File: src/rtl/plab4_net_router_credit_out_arb.sv
// rtl/plab4_net_router_credit_out_arb.sv - credit-based round-robin output-port controller
//
// Purpose: arbitrates among the three router input controls for one output,
// drives the crossbar select, and tracks downstream queue space with a credit
// counter in place of an out_rdy handshake.
//
// Ports:
//   clk          clock, all state updates on posedge
//   reset        asynchronous active-low reset (0 = in reset)
//   reqs         requests from input controls, bit i = input i
//   grants       one-hot (or zero) grant back to input controls
//   out_val      crossbar output carries a valid message
//   xbar_sel     index of the granted input, 0 when no grant
//   credit_ret   downstream dequeued one entry, returns one credit
//   num_credits  current credit count (registered)
//   credit_err   sticky: credit returned while the counter was already full

module plab4_net_router_credit_out_arb #(
  parameter int p_num_credits  = 4,
  parameter int p_credit_nbits = 3
) (
  input  logic                      clk,
  input  logic                      reset,
  input  logic [2:0]                reqs,
  output logic [2:0]                grants,
  output logic                      out_val,
  output logic [1:0]                xbar_sel,
  input  logic                      credit_ret,
  output logic [p_credit_nbits-1:0] num_credits,
  output logic                      credit_err
);

  localparam logic [p_credit_nbits-1:0] max_credits = p_credit_nbits'(p_num_credits);

  logic [p_credit_nbits-1:0] credits;
  logic [2:0]                prio;
  logic                      err;

  // Priority scan starts at the one-hot prio position and wraps 2->0.
  // Gating on reset keeps outputs quiet while the async clear is held, and
  // gating on credits keeps any message from being sent without space.
  always_comb begin
    grants = 3'b000;
    if (reset && (credits != '0)) begin
      unique case (prio)
        3'b010: begin
          if      (reqs[1]) grants = 3'b010;
          else if (reqs[2]) grants = 3'b100;
          else if (reqs[0]) grants = 3'b001;
        end
        3'b100: begin
          if      (reqs[2]) grants = 3'b100;
          else if (reqs[0]) grants = 3'b001;
          else if (reqs[1]) grants = 3'b010;
        end
        default: begin
          if      (reqs[0]) grants = 3'b001;
          else if (reqs[1]) grants = 3'b010;
          else if (reqs[2]) grants = 3'b100;
        end
      endcase
    end
  end

  always_comb begin
    out_val = |grants;
    if (grants[1])      xbar_sel = 2'd1;
    else if (grants[2]) xbar_sel = 2'd2;
    else                xbar_sel = 2'd0;
  end

  assign num_credits = credits;
  assign credit_err  = err;

  always_ff @(posedge clk or negedge reset) begin
    if (!reset) begin
      credits <= max_credits;
      prio    <= 3'b001;
      err     <= 1'b0;
    end else begin
      // Rotate only on an actual grant: the winner drops to lowest priority.
      if (grants[0])      prio <= 3'b010;
      else if (grants[1]) prio <= 3'b100;
      else if (grants[2]) prio <= 3'b001;

      // A send consumes a credit; a return restores one; both together cancel.
      if (out_val && !credit_ret) begin
        credits <= credits - 1'b1;
      end else if (credit_ret && !out_val) begin
        if (credits == max_credits) err <= 1'b1;
        else                        credits <= credits + 1'b1;
      end
    end
  end

endmodule
File: config.mk
export PLATFORM = ihp-sg13g2
export DESIGN_NAME = plab4_net_router_credit_out_arb
export DESIGN_NICKNAME = d
export VERILOG_FILES = /design/src/rtl/plab4_net_router_credit_out_arb.sv
export SDC_FILE = /design/constraint.sdc
export NUM_CORES = 1
export LEC_CHECK = 0
export ABC_AREA = 1
export ABC_CLOCK_PERIOD_IN_PS = 1550
export BUFFER_PORTS_ARGS = -buffer_cell sg13g2_buf_4
export CORE_AREA = 18 18 81 84
export DETAILED_ROUTE_END_ITERATION = 12
export DIE_AREA = 0 0 99 102
export GPL_ROUTABILITY_DRIVEN = 0
export PLACE_DENSITY = 0.39
export SYNTH_ARGS = -nofsm -noshare
export SYNTH_HDL_FRONTEND = slang
export SYNTH_SLANG_ARGS = --single-unit
File: constraint.sdc
create_clock -name clk -period 1.55 [get_ports clk]
set_clock_uncertainty 0.15 [all_clocks]
set_input_delay 0.155 -clock clk [delete_from_list [all_inputs] [get_ports clk]]
set_output_delay 0.155 -clock clk [all_outputs]
set_load 0.02 [all_outputs]
After elaboration in Yosys (flattened, before gate mapping)

Index checks and enable logic that the tools add are counted.

Output and inout port bits: 10
Register bits: 7
Word-level logic and storage cells: 40

Equality and inequality tests: 4
Mux-type cells: 19
Add/subtract/negate cells: 2
Reduce and logical (&&, ||, !) cells: 11
Bitwise operators: 1

Operators by type and width:

| cell                                                | count |
|---|---|
| 2-to-1 mux 3 bit                                    | 13 |
| 2-to-1 mux 2 bit                                    | 4 |
| equality test 3 bit, second input constant          | 2 |
| one-hot mux 3 bit (2 select lines)                  | 1 |
| nonzero test 3 bit                                  | 2 |
| adder 3 x 1 -> 3 bit, second input constant         | 1 |
| equality test 3 x 2 -> 1 bit, second input constant | 1 |
| logical AND 1 bit                                   | 3 |
| AND reduction 3 bit                                 | 1 |
| OR reduction 3 bit                                  | 1 |
| subtractor 3 x 1 -> 3 bit, second input constant    | 1 |
| logical NOT 1 bit                                   | 2 |
| inequality test 2 bit, second input constant        | 1 |
| AND reduction 2 bit                                 | 1 |
| nonzero test 2 bit                                  | 1 |
| 2-to-1 mux 1 bit                                    | 1 |
| inverter 1 bit                                      | 1 |

Longest topological paths before layout

Gate-level depths: netlist (run 1).

Depth after elaboration: 10
Depth in mapped cells: 13
Mapped depth without buffers: 12

Worst setup path after synthesis (run 1)

OpenSTA, ideal clock, no wires.

Kind: register to register
From: reg credits[0], in the netlist num_credits[0]
To: reg credits[1], in the netlist num_credits[1]
Stages on the path, launching flop included: 13
Required time: 1,282 ps
Period minus slack after synthesis: 1,250 ps
Arrival: 982 ps
Path slack: 300 ps
Library setup time: 118 ps
Cell sequence: dfrbpq_1 > inv_1 > nand2_2 > inv_2 > a21oi_1 > nand3_1 > nand3_1 > buf_4 > nand2_2 > nand2_2 > nand2_2 > nand2_2 > nand2_2

Word-level cells in the longest chain between the ends: 8
Elaborated cells between the ends (all ways): 16
Classes of those cells: add/sub: 2; eq/ne: 2; mux: 4; reduce/logical: 8

RTL lines:

| item                                 | line | RTL |
|---|---|---|
| start: declaration                   | 35   | `logic [p_credit_nbits-1:0] credits;` |
| start signal: assignment             | 77   | `credits <= max_credits;` |
| start signal: assignment             | 88   | `credits <= credits - 1'b1;` |
| start signal: assignment             | 91   | `else credits <= credits + 1'b1;` |
| nonzero test 3 bit *                 | 44   | `if (reset && (credits != '0)) begin` |
| logical AND 1 bit *                  | 44   |  |
| 2-to-1 mux 3 bit *                   | 44   |  |
| OR reduction 3 bit *                 | 66   | `out_val = \|grants;` |
| via out_val                          | 26   | `output logic out_val,` |
| logical NOT 1 bit                    | 89   | `end else if (credit_ret && !out_val) begin` |
| logical AND 1 bit                    | 89   |  |
| nonzero test 2 bit (no source line)  | --   |  |
| AND reduction 2 bit (no source line) | --   |  |

Mark *: on every way through the listed nets, which the timed path passes. The rest lies on a longest branch. The select of a mux whose other input is x is not followed.
A chain may end at the register's enable or synchronous reset.

Worst setup path in the final report (run 1)

From: reg prio[1]
To: out out_val

Word-level cells in the longest chain between the ends: 4
Elaborated cells between the ends (all ways): 5
Classes of those cells: eq/ne: 2; mux: 2; reduce/logical: 1

RTL lines:

| item                                                                | line | RTL |
|---|---|---|
| start: declaration                                                  | 36   | `logic [2:0] prio;` |
| start signal: assignment                                            | 78   | `prio <= 3'b001;` |
| start signal: assignment                                            | 82   | `if (grants[0]) prio <= 3'b010;` |
| start signal: assignment                                            | 83   | `else if (grants[1]) prio <= 3'b100;` |
| equality test 3 bit or equality test 3 x 2 -> 1 bit (tied branches) | 45   | `unique case (prio)` |
| one-hot mux 3 bit (2 select lines) *                                | 45   |  |
| 2-to-1 mux 3 bit *                                                  | 44   |  |
| OR reduction 3 bit *                                                | 66   |  |
| end: declaration                                                    | 26   |  |

Mark *: on every way between the ends. The rest lies on a longest branch, timed or not.

==> results.md, run 1 <==
Outcome:
- The run finished with clean final reports.

Pwr:
- Dividing total power by cell area gives a power density of 817 nW/um2.
- Summed over all cells, the static leakage comes to 179 nW.
- VDD sags by at most 7.82 mV.
- The completed layout was analyzed and its total power is 979 uW.

Critical path:
- The worst endpoint required time is 1.24 ns.
- The worst setup path is of the reg2out kind.
- STA classifies the critical path endpoint as an output port.
- The largest driver fanout on the critical path is 7.
- The worst path arrival time is 1.13 ns.
- STA classifies the critical path startpoint as a flip-flop.

CTS:
- The total clock sinks is 7.
- The clock tree from TritonCTS is done.
- After clock tree synthesis, the clock-pin slew on the worst setup and hold paths is 0.05 ns.
- The later-pin clock latency in the skew report is 0.15 ns.
- The clock buffer count from CTS is 3.
- CTS built an H-tree with a depth of 1.
- In this run the deepest clock path goes through 2 buffers.
- The root cell of the clock tree is sg13g2_buf_2.

Timing:
- The highest attainable clock frequency is 699 MHz.
- Setup violations remaining at the end of the flow were counted as 0.
- The number of max-fanout violations in the final report is 0.
- The final critical delay including setup and external delays is 1.43 ns.
- In the finished design, the share of the clock period the worst path needs comes to 0.923.
- The post-route setup TNS is 0 ns.
- In this run the tightest slew margin relative to its limit is 0.893.
- The final number of hold-violating endpoints was 0.
- The max-slew violation count came to 0.
- At the pin with the least slew margin, the transition time is 0.268 ns.
- Setup slack closes at 0.120 ns.

Global routing:
- For this run the aggregate overflow at the end of global routing stands at 0.
- For this run, global-route usage on Metal3 was measured as 0.0394.
- The initial antenna violation count is 0.
- The first global-routing pass estimated 2.80 mm of wire.
- The via count of the first global-routing pass was 492.
- In the global route stage, Metal4 resource usage came out at 0.
- For this run, the total global-route usage over all layers was measured as 0.0261.
- Entering global routing, the biggest net connects 8 pins.
- After global routing, the most crowded layer is Metal2.
- The routing usage on Metal2 is 0.0677.

Yosys:
- sg13g2_dfrbpq_1 takes more of the synthesized area than any other cell.
- By area the synthesized netlist is led by sg13g2_dfrbpq_1, sg13g2_nand2_1, sg13g2_nand3_1.
- The number of nets in the synthesized netlist is 81.
- Of the post-synthesis cell area, the dominant cell type holds 0.380.
- The distinct cell type count after synthesis is 16.
- After synthesis the netlist holds a flip-flop and latch count of 7.
- For this run, the number of Yosys warnings is 1.
- The mean instance size in the synthesized netlist is 12.0 um2.
- Synthesis handed over a netlist of 75 instances.
- The cell area after synthesis is 904 um2.
- For this run, the register share of the synthesized area comes to 0.380.

Placed design:
- Prior to clock tree synthesis, the placed netlist has a worst setup slack of 0.143 ns.
- Detailed placement finished with a half-perimeter wire length of 1.53 mm.
- In this run the tool buffered the top-level ports with 15 buffer cells.
- Counting tap cells, the placed design contains a total of 88 instances.

Detailed routing:
- The DRC violation count after routing is 0.
- The first-pass detailed-route iteration total is 3.
- The final wirelength is 1.85 mm.
- For this block, the via count after detailed routing is 488.
- In this run the remaining antenna-violating nets after routing total 0.
- The first routing iteration left 35 violations.
- The routed via count divided by cell count is 4.93.
- After detailed routing, the average wire length per cell comes to 18.7 um.

Cells and area:
- The number of filler cells placed in the layout is 291.
- The finished layout holds 99 standard cells, fillers aside.
- The synthesis-to-layout area growth is 32.5%.
- The repair_antennas step left the layout with diodes totalling 0.
- After the last flow step, the layout net total stands at 106.
- Of the cells placed in the final design, the portion with a size suffix greater than 1 is 0.374.

Floorplanning:
- The die span in x is 99 um.
- The die covers 10100 um2.
- In this run the standard cell core region covers 4010 um2.
- The count of pins on the block boundary is 16.
- The y dimension of the die is 102 um.
- The starting density of the core is 0.225.
- The initialized floorplan defines 17 standard-cell rows.
- For this floorplan the total number of well-tap instances is 0.

Job:
- Max-cap violations in this run came to 0.

Worst hold path:
- The min-delay analysis places its worst path in the category in2async.
-- layer usage --
layer   wire length, um  share of wire
Metal2             1070           0.58
Metal5                0              0
Metal4                0              0
Metal3              782           0.42
-- final timing paths --
check                      cells past startpoint  startpoint  slack (ns)             end
setup / recovery                               7     prio[1]        0.12         out_val
hold / removal                                 1       reset        0.03  num_credits[2]
setup reg to reg                              11     prio[1]        0.18  num_credits[1]
hold reg to reg                                2     prio[1]        0.16         prio[1]
max in group asynchronous                      2       reset        0.97  num_credits[0]
min in group clk                               5  credit_ret        0.12  num_credits[2]
-- sequential cells by signal (all words and copies together) (netlist names) --
| signal | cells |
|---|---|
| num_credits | 3 |
| prio | 3 |
| credit_err | 1 |
-- Yosys cell counts --
library cell and count:
sg13g2_o21ai_1 3, sg13g2_inv_4 1, sg13g2_nor2b_1 3, sg13g2_nand3_1 12
sg13g2_a21o_1 1, sg13g2_nor2_1 2, sg13g2_buf_4 1, sg13g2_inv_1 12
sg13g2_nand2_2 9, sg13g2_buf_1 2, sg13g2_a21oi_1 2, sg13g2_nand2_1 16
sg13g2_or2_1 1, sg13g2_nor3_1 1, sg13g2_inv_2 2, sg13g2_dfrbpq_1 7
-- area by class of cell --
class | count | area [um2] | share of cell area
clock inverters | 1 | 5.44 | 0.00455
clock buffers | 3 | 27.2 | 0.0227
inverters | 15 | 92.5 | 0.0773
flip-flops and latches | 7 | 352 | 0.294
multi-input cells | 50 | 445 | 0.371
repair buffers | 23 | 276 | 0.230
-- worst max-delay path: stages (launching register included) --
cell and delay (ns):
sg13g2_dfrbpq_2 0.20, sg13g2_inv_4 0.03, sg13g2_nand3_1 0.15, sg13g2_nand2_1 0.08
sg13g2_nand2_2 0.06, sg13g2_nand2_2 0.05, sg13g2_nand3_1 0.25, sg13g2_buf_4 0.16
-- cells by family after synthesis --
family / synth area share
AOI/OAI and AO/OA: 0.0643
buffers and inverters: 0.133
and+or+nand+nor: 0.424
DFF: 0.380
-- stage by stage --
step | utilization | cell area [um2] | hold slack [ns]
4_1_cts | 0.282 | 1130 | 0.0285
5_1_grt | 0.299 | 1200 | 0.0211
3_5_place_dp | 0.274 | 1100 | 0.158
6_report | 0.299 | 1200 | 0.0332
3_3_place_gp | 0.274 | 1100 | 0.164
2_1_floorplan | - | 904 | 0.102
-- placed cells by master, fill, tap and decap left out --
cell type        count
sg13g2_a21oi_1       2
sg13g2_nor3_1        1
sg13g2_buf_1         8
sg13g2_nand2_1      15
sg13g2_buf_2         3
sg13g2_dfrbpq_1      2
sg13g2_o21ai_1       3
sg13g2_nand2_2      10
sg13g2_inv_2         3
sg13g2_buf_4        15
sg13g2_nand3_1      12
sg13g2_a21o_1        1
sg13g2_inv_1        12
sg13g2_nor2_1        2
sg13g2_or2_1         1
sg13g2_dfrbpq_2      5
sg13g2_nor2b_1       3
sg13g2_inv_4         1
-- power by group --
group / internal [mW] / switching (mW) / total, mW
clock network: 0.0402 / 0.0436 / 0.0840
logic: 0.211 / 0.271 / 0.482
registers: 0.370 / 0.0427 / 0.413
total: 0.622 / 0.357 / 0.979
-- repair_timing --
item,in CTS,in global routing
hold buffers,0,0
endpoints found under the setup margin,0,3
setup buffers,0,7
gates resized for setup,0,7
(Power assumes the default switching activity.)
==> inputs of run 2 (changes only) <==
- RECOVER_POWER: not set -> 50
==> results.md, run 2 (synthesized netlist as in run 1, its figures left out) <==
Critical path:
- The critical path buffer and inverter count was 2 (unchanged).
- The cell type group with the largest total delay on the critical path is simple AND/OR/NAND/NOR gates (unchanged).
- The biggest cell delay along the critical path is 0.25 ns (about the same).
- The startpoint type of the worst setup path is a flip-flop (unchanged).
- The largest driver fanout on the critical path is 7 (unchanged).
- The critical path capture point type is an output port (unchanged).
- Critical path cell sequence: inv_4 -> nand3_1 -> nand2_1 -> nand2_2 -> nand2_2 -> nand3_1 -> buf_4 (unchanged).
- The master of the slowest instance on the critical path is sg13g2_nand3_1 (unchanged).
- The worst endpoint required time is 1.24 ns (about the same).
- The worst path arrival time came to 1.13 ns (about the same).
- The category of the critical setup timing path is reg2out (unchanged).

Floorplanning:
- The count of pins on the block boundary was 16 (unchanged).
- The row count was 17 (unchanged).
- The full die area is 10100 um2 (unchanged).
- The number of tap instances came to 0 (unchanged).
- The die span in x is 99 um (unchanged).
- The starting density of the core is 0.225 (unchanged).
- The area of the placeable core is 4010 um2 (unchanged).
- The y dimension of the die was 102 um (unchanged).

Detailed routing:
- The DRC violation count after routing is 0 (unchanged).
- The final wirelength is 1.85 mm (unchanged).
- The first-pass detailed-route iteration total is 3 (unchanged).
- The remaining antenna violation count is 0 (unchanged).
- The wire length per cell after detailed routing is 18.7 um (unchanged).
- The wire length on Metal4 is 0 um (unchanged).
- The Metal3 wire length is 775 um (was 782 um).
- The count of vias placed by the detailed router was 485 (was 488).
- The number of design-rule violations left by the first detailed-router iteration was 33 (was 35).
- The routed via count divided by cell count is 4.90 (was 4.93).
- The wire length on Metal2 is 1.07 mm (about the same).
- The top routing layer in use was Metal3 (unchanged).

Timing:
- The transition time of the tightest slew-check pin was 0.268 ns (about the same).
- The post-route fraction of the period consumed by the critical path is 0.923 (about the same).
- The number of max-fanout violations in the final report is 0 (unchanged).
- The highest attainable clock frequency is 699 MHz (about the same).
- The final number of hold-violating endpoints is 0 (unchanged).
- The final critical delay including setup and external delays is 1.43 ns (about the same).
- The max-slew violation count came to 0 (unchanged).
- The worst slew margin relative to its limit is 0.893 (unchanged).
- The count of endpoints failing setup in the final report was 0 (unchanged).
- The post-route setup TNS is 0 ns (unchanged).

Pwr:
- The switching power as a share of total power was 0.371 (was 0.365).
- The leakage dissipation came to 181 nW (was 179 nW).
- The power density over the cells came to 817 nW/um2 (about the same).
- The fraction of power consumed by combinational cells is 0.481 (was 0.493).
- The worst ir drop on vdd came to 7.79 mV (was 7.82 mV).
- The proportion of power drawn by flip-flops and latches is 0.432 (was 0.422).
- The net switching component of the power is 354 uW (was 357 uW).
- The design internal power came to 601 uW (was 622 uW).
- The fraction of power consumed by the clock network is 0.087 (was 0.086).

Global routing:
- The initial antenna violation count is 0 (unchanged).
- The total routing resource utilization after global routing was 0.0261 (unchanged).
- The via count of the first global-routing pass is 492 (unchanged).
- The total overflow reported by the global router is 0 (unchanged).
- The wire length of the first global-routing pass is 2.80 mm (unchanged).
- The maximum number of pins on one net before global-route repair is 8 (unchanged).

Job:
- The count of max-cap constraint violations is 0 (unchanged).

Cells and area:
- The number of filler cells placed in the layout is 293 (was 291).
- The post-layout utilization of the core came to 0.291 (was 0.299).
- The library cell used most frequently in the layout, excluding fill and tap cells, is sg13g2_nand2_1.
- The fraction of final layout cells sized beyond drive strength 1 is 0.333 (was 0.374).
- The synthesis-to-layout area growth is 29.3% (was 32.5%).
- The post-layout net count is 106 (unchanged).
- Leading cell types in the layout, fill and taps excluded: sg13g2_nand2_1, sg13g2_nand3_1, sg13g2_inv_1, sg13g2_buf_1, sg13g2_buf_4 (was sg13g2_nand2_1, sg13g2_buf_4, sg13g2_nand3_1, sg13g2_inv_1, sg13g2_nand2_2).
- The number of antenna repair diodes is 0 (unchanged).

CTS:
- The maximum count of clock buffers along a single path is 2 (unchanged).
- The later-pin clock latency in the skew report came to 0.15 ns (about the same).
- The clock slew seen by the registers of the worst setup and hold paths is 0.05 ns (about the same).
- The clock tree from TritonCTS was done (unchanged).
- The root cell of the clock tree is sg13g2_buf_2 (unchanged).
- The clock buffer count from CTS is 3 (unchanged).
- The total number of H-tree levels is 1 (unchanged).
- The total clock sinks is 7 (unchanged).

Outcome:
- Status: finished clean (unchanged).

Placed design:
- The quantity of I/O buffers inserted on ports is 15 (unchanged).
- The HPWL reported at the end of detailed placement came to 1.53 mm (unchanged).

Worst hold path:
- The type of the tightest min-delay check is in2async (unchanged).
run 2: changes by cell type in the layout (fill, tap and decap cells not counted):
cell / before / now
sg13g2_buf_1: 8 / 12
sg13g2_buf_4: 15 / 11
run 2: layer usage:
metal   vias to the layer above  track usage
Metal1                      281            -
Metal4                        0            0
Metal2                      204       0.0677
Metal3                        0       0.0394
Metal5                        -            0
run 2: cell type report:
cell class / count / area (um2) / share of cell area
Clock buffer: 3 / 27.2 / 0.0233
Clock inverter: 1 / 5.44 / 0.00466
Inverter: 15 / 92.5 / 0.0792
Multi-Input combinational cell: 50 / 445 / 0.380
Sequential cell: 7 / 352 / 0.301
Timing Repair Buffer: 23 / 247 / 0.211
run 2: final timing paths:
check / start / to / slack, ns / cells past startpoint
max in group asynchronous: reset / num_credits[0] / 0.93 / 2
max reg2reg: prio[1] / num_credits[1] / 0.18 / 11
min: reset / num_credits[2] / 0.07 / 1
max: prio[1] / out_val / 0.12 / 7
min in group clk: credit_ret / num_credits[2] / 0.12 / 5
min reg2reg: prio[1] / prio[1] / 0.16 / 2
run 2: power groups by stage:
stage	clock, mW	sequential (mW)	combinational [mW]
3_3_place_gp	0	0.408	0.462
5_1_grt	0.0968	0.418	0.514
4_1_cts	0.0887	0.406	0.453
6_report	0.0832	0.412	0.460
3_5_place_dp	0	0.409	0.451
2_1_floorplan	0	0.416	0.292
run 2: per-stage QoR:
| step | hold WS (ns) | std cells | instance area (um2) | power [mW] | setup WS [ns] |
|---|---|---|---|---|---|
| after floorplan | 0.102 | 75 | 904 | 0.708 | 0.300 |
| after global placement | 0.164 | 88 | 1100 | 0.870 | 0.143 |
| after detailed placement | 0.158 | 88 | 1100 | 0.861 | 0.143 |
| after CTS | 0.0285 | 92 | 1130 | 0.947 | 0.0563 |
| after global routing | 0.0735 | 99 | 1170 | 1.03 | -0.00417 |
| final | 0.0722 | 99 | 1170 | 0.955 | 0.120 |
run 2: worst reg2reg max path, stage by stage (launching register included):
cell and delay (ns):
sg13g2_dfrbpq_2 0.20, sg13g2_inv_4 0.03, sg13g2_nand3_1 0.15, sg13g2_nand2_1 0.08, sg13g2_nand2_2 0.06, sg13g2_nand2_2 0.05, sg13g2_nand3_1 0.25, sg13g2_nand2_2 0.12
sg13g2_nand2_2 0.06, sg13g2_nand2_2 0.03, sg13g2_nand2_2 0.05, sg13g2_nand2_2 0.03
run 2: what timing repair did:
item,in CTS,in global routing
hold buffers,0,0
gates resized for setup,0,7
setup endpoints to repair,0,3
setup buffers,0,7
==> inputs of run 3 (changes only) <==
- ABC_AREA: 1 -> not set
- PLACE_DENSITY: 0.39 -> 0.38
==> results.md, run 3 <==
Timing:
- The post-route setup TNS is 0 ns (unchanged).
- The final critical delay including setup and external delays is 1.42 ns (was 1.43 ns).
- The final number of hold-violating endpoints is 0 (unchanged).
- The post-route fraction of the period consumed by the critical path is 0.916 (was 0.923).
- Setup repair after global routing left no endpoint under its margin.
- The transition time of the tightest slew-check pin is 0.377 ns (was 0.268 ns).
- The count of endpoints failing setup in the final report is 0 (unchanged).
- The worst slew margin relative to its limit is 0.849 (was 0.893).
- The worst hold slack after final layout is 0.119 ns (was 0.0722 ns).
- The max-slew violation count is 0 (unchanged).
- The highest attainable clock frequency is 704 MHz (was 699 MHz).
- The number of max-fanout violations in the final report is 0 (unchanged).

CTS:
- The maximum count of clock buffers along a single path is 2 (unchanged).
- The clock tree from TritonCTS is done (unchanged).
- The number of setup buffers added after CTS is 0 (unchanged).
- The number of hold buffers added after cts is 0 (unchanged).
- The clock buffer count from CTS is 3 (unchanged).
- The root cell of the clock tree was sg13g2_buf_2 (unchanged).
- The total clock sinks came to 7 (unchanged).
- The total number of H-tree levels is 1 (unchanged).
- The later-pin clock latency in the skew report is 0.15 ns (about the same).
- The clock slew seen by the registers of the worst setup and hold paths came to 0.05 ns (about the same).
- The number of resized instances in the post-cts repair step was 0 (unchanged).

Yosys:
- The area share of the largest cell type after synthesis is 0.401 (was 0.380).
- The number of cells produced by synthesis is 62 (was 75).
- The distinct cell type count after synthesis is 21 (was 16).
- The number of nets in the synthesized netlist is 68 (was 81).
- The commonest register cell after synthesis is sg13g2_dfrbpq_1 (unchanged).
- The number of synthesized register bits is 7 (unchanged).
- The mux contribution to synthesized area is 0 (unchanged).
- The dominant combinational cell family by area after synthesis is simple AND/OR/NAND/NOR gates (unchanged).
- The biggest area consumer among synthesized cells is sg13g2_dfrbpq_1 (unchanged).
- The fraction of the yosys area taken by sequential cells is 0.401 (was 0.380).
- The mean instance size in the synthesized netlist came to 13.8 um2 (was 12.0 um2).
- Ranking of synthesized cells by area: sg13g2_dfrbpq_1, sg13g2_o21ai_1, sg13g2_a21oi_1 (was sg13g2_dfrbpq_1, sg13g2_nand2_1, sg13g2_nand3_1).
- The cell area after synthesis was 855 um2 (was 904 um2).
- Most frequent cells after synthesis: sg13g2_dfrbpq_1, sg13g2_inv_1, sg13g2_o21ai_1, sg13g2_a21oi_1, sg13g2_nor3_1 (was sg13g2_nand2_1, sg13g2_inv_1, sg13g2_nand3_1, sg13g2_nand2_2, sg13g2_dfrbpq_1).
- The number of warning messages in the yosys log is 1 (unchanged).
- The share of synthesized cell area in and, or, nand and nor gates is 0.268 (was 0.424).
- The area fraction in compound gates after synthesis is 0.223 (was 0.0643).
- The XOR/XNOR share of the synthesized area was 0.0340 (was 0).

Global routing:
- The routing usage on Metal2 came to 0.0672 (was 0.0677).
- The maximum number of pins on one net before global-route repair is 9 (was 8).
- The wire length of the first global-routing pass was 3.15 mm (was 2.80 mm).
- The global routing Metal4 resource utilization is 0 (unchanged).
- The layer carrying the most global-route usage is Metal2 (unchanged).
- The initial antenna violation count is 0 (unchanged).
- The Metal3 layer usage reported by global route is 0.0472 (was 0.0394).
- The via count of the first global-routing pass is 516 (was 492).
- The total overflow reported by the global router came to 0 (unchanged).
- The total routing resource utilization after global routing is 0.0282 (was 0.0261).

Detailed routing:
- The remaining antenna violation count is 0 (unchanged).
- The number of design-rule violations left by the first detailed-router iteration was 31 (was 33).
- The routed via count divided by cell count came to 5.93 (was 4.90).
- The wire length on Metal4 is 16 um (was 0 um).
- The first-pass detailed-route iteration total is 4 (was 3).
- The count of vias placed by the detailed router is 492 (was 485).
- The Metal3 wire length is 837 um (was 775 um).
- The wire length per cell after detailed routing is 22.6 um (was 18.7 um).
- The final wirelength is 1.87 mm (was 1.85 mm).
- The wire length on Metal2 was 1.02 mm (was 1.07 mm).
- The DRC violation count after routing is 0 (unchanged).

Placed design:
- The quantity of I/O buffers inserted on ports is 15 (unchanged).
- The HPWL reported at the end of detailed placement is 1.50 mm (was 1.53 mm).
- The cell count after placement is 79 (was 88).

Critical path:
- The critical path capture point type is an output port (unchanged).
- The register-to-register path setup slack is 0.32 ns (was 0.18 ns).
- Critical path cell sequence: nand2b_1 -> o21ai_1 -> nor4_1 -> buf_4 (was inv_4 -> nand3_1 -> nand2_1 -> nand2_2 -> nand2_2 -> nand3_1 -> buf_4).
- The depth of the most critical reg-to-reg path is 7 (was 11).
- The worst flop-to-flop path startpoint is num_credits[2] (was prio[1]).
- The cell type group with the largest total delay on the critical path is simple AND/OR/NAND/NOR gates (unchanged).
- The category of the critical setup timing path is reg2out (unchanged).
- The largest driver fanout on the critical path is 8 (was 7).
- The master of the slowest instance on the critical path is sg13g2_nor4_1 (was sg13g2_nand3_1).
- The critical path launch point is num_credits[2] (was prio[1]).
- The biggest cell delay along the critical path is 0.35 ns (was 0.25 ns).
- The startpoint type of the worst setup path is a flip-flop (unchanged).
- The worst endpoint required time is 1.24 ns (about the same).
- The instance count on the critical path is 4 (was 7).
- The critical path buffer and inverter count came to 1 (was 2).
- The worst path arrival time is 1.11 ns (was 1.13 ns).

Cells and area:
- The fraction of final layout cells sized beyond drive strength 1 is 0.181 (was 0.333).
- The number of filler cells placed in the layout is 286 (was 293).
- The most common library cell in the layout ignoring fill and taps is sg13g2_buf_4 (was sg13g2_nand2_1).
- The post-layout net count is 90 (was 106).
- Leading cell types in the layout, fill and taps excluded: sg13g2_buf_4, sg13g2_buf_1, sg13g2_inv_1 (was sg13g2_nand2_1, sg13g2_nand3_1, sg13g2_inv_1, sg13g2_buf_1, sg13g2_buf_4).
- The footprint of the flip-flops and latches is 343 um2 (was 352 um2).
- The synthesis-to-layout area growth came to 26.8% (was 29.3%).
- The final non-filler cell total came to 83 (was 99).
- The area occupied by multi-input gates is 448 um2 (was 445 um2).
- The number of antenna repair diodes is 0 (unchanged).

Floorplanning:
- The starting density of the core is 0.213 (was 0.225).
- The count of pins on the block boundary is 16 (unchanged).
- The row count is 17 (unchanged).
- The die span in x is 99 um (unchanged).
- The y dimension of the die came to 102 um (unchanged).
- The number of tap instances is 0 (unchanged).
- The full die area was 10100 um2 (unchanged).
- The area of the placeable core is 4010 um2 (unchanged).

Outcome:
- Status: finished clean (unchanged).

Worst hold path:
- The startpoint of the worst hold path is credit_ret.
- The type of the tightest min-delay check is in2reg (was in2async).
- The number of cells on the worst hold path is 4.

Pwr:
- The post-layout total power is 839 uW (was 955 uW).
- The worst ir drop on vdd is 4.76 mV (was 7.79 mV).
- The power density over the cells is 775 nW/um2 (was 817 nW/um2).
- The leakage dissipation is 186 nW (was 181 nW).

Job:
- The count of max-cap constraint violations was 0 (unchanged).
-- run 3: cell count changes in the layout (fill, tap and decap cells not counted), moves of 5 or more --
cell | before | now
sg13g2_nand3_1 | 12 | 1
sg13g2_dfrbpq_1 | 2 | 7
sg13g2_dfrbpq_2 | 5 | 0
sg13g2_nand2_2 | 10 | 0
sg13g2_nand2_1 | 15 | 2
-- run 3: power breakdown --
group | total, mW | switching, mW | internal, mW
registers | 0.397 | 0.0504 | 0.347
clock network | 0.0824 | 0.0421 | 0.0401
logic | 0.360 | 0.194 | 0.166
total | 0.839 | 0.286 | 0.553
-- run 3: stage by stage --
step | util | cell area, um2 | setup slack, ns
floorplan | - | 855 | 0.0798
global placement | 0.271 | 1090 | 0.301
detailed placement | 0.271 | 1090 | 0.298
CTS | 0.279 | 1120 | 0.112
global route | 0.270 | 1080 | 0.00331
finish | 0.270 | 1080 | 0.130
-- run 3: cell families after synthesis --
group,after synthesis
buffers and inverters,10
XOR/XNOR,2
flip-flops,7
AO/OA/AOI/OAI,19
AND/OR/NAND/NOR,24
-- run 3: routing by layer --
layer   vias up  part of all wire
Metal5        -                 0
Metal4        0            0.0085
Metal3        8              0.45
Metal2      220              0.54
Metal1      264                 -
-- run 3: final timing paths --
path | endpoint
setup / recovery | grants[1]
hold / removal | num_credits[0]
setup reg to reg | num_credits[0]
hold reg to reg | credit_err
max in group asynchronous | prio[0]
min in group asynchronous | credit_err
-- run 3: layout make-up --
class | instances | area share
sequential | 7 | 0.317
timing repair buffer | 19 | 0.194
inverter | 8 | 0.0452
clock inverter | 1 | 0.00503
multi-input combinational | 45 | 0.414
clock buffer | 3 | 0.0251
-- run 3: worst min-delay path: stages --
cell and delay, ns:
sg13g2_buf_4 0.07, sg13g2_o21ai_1 0.04, sg13g2_nand2b_1 0.06, sg13g2_a22oi_1 0.05
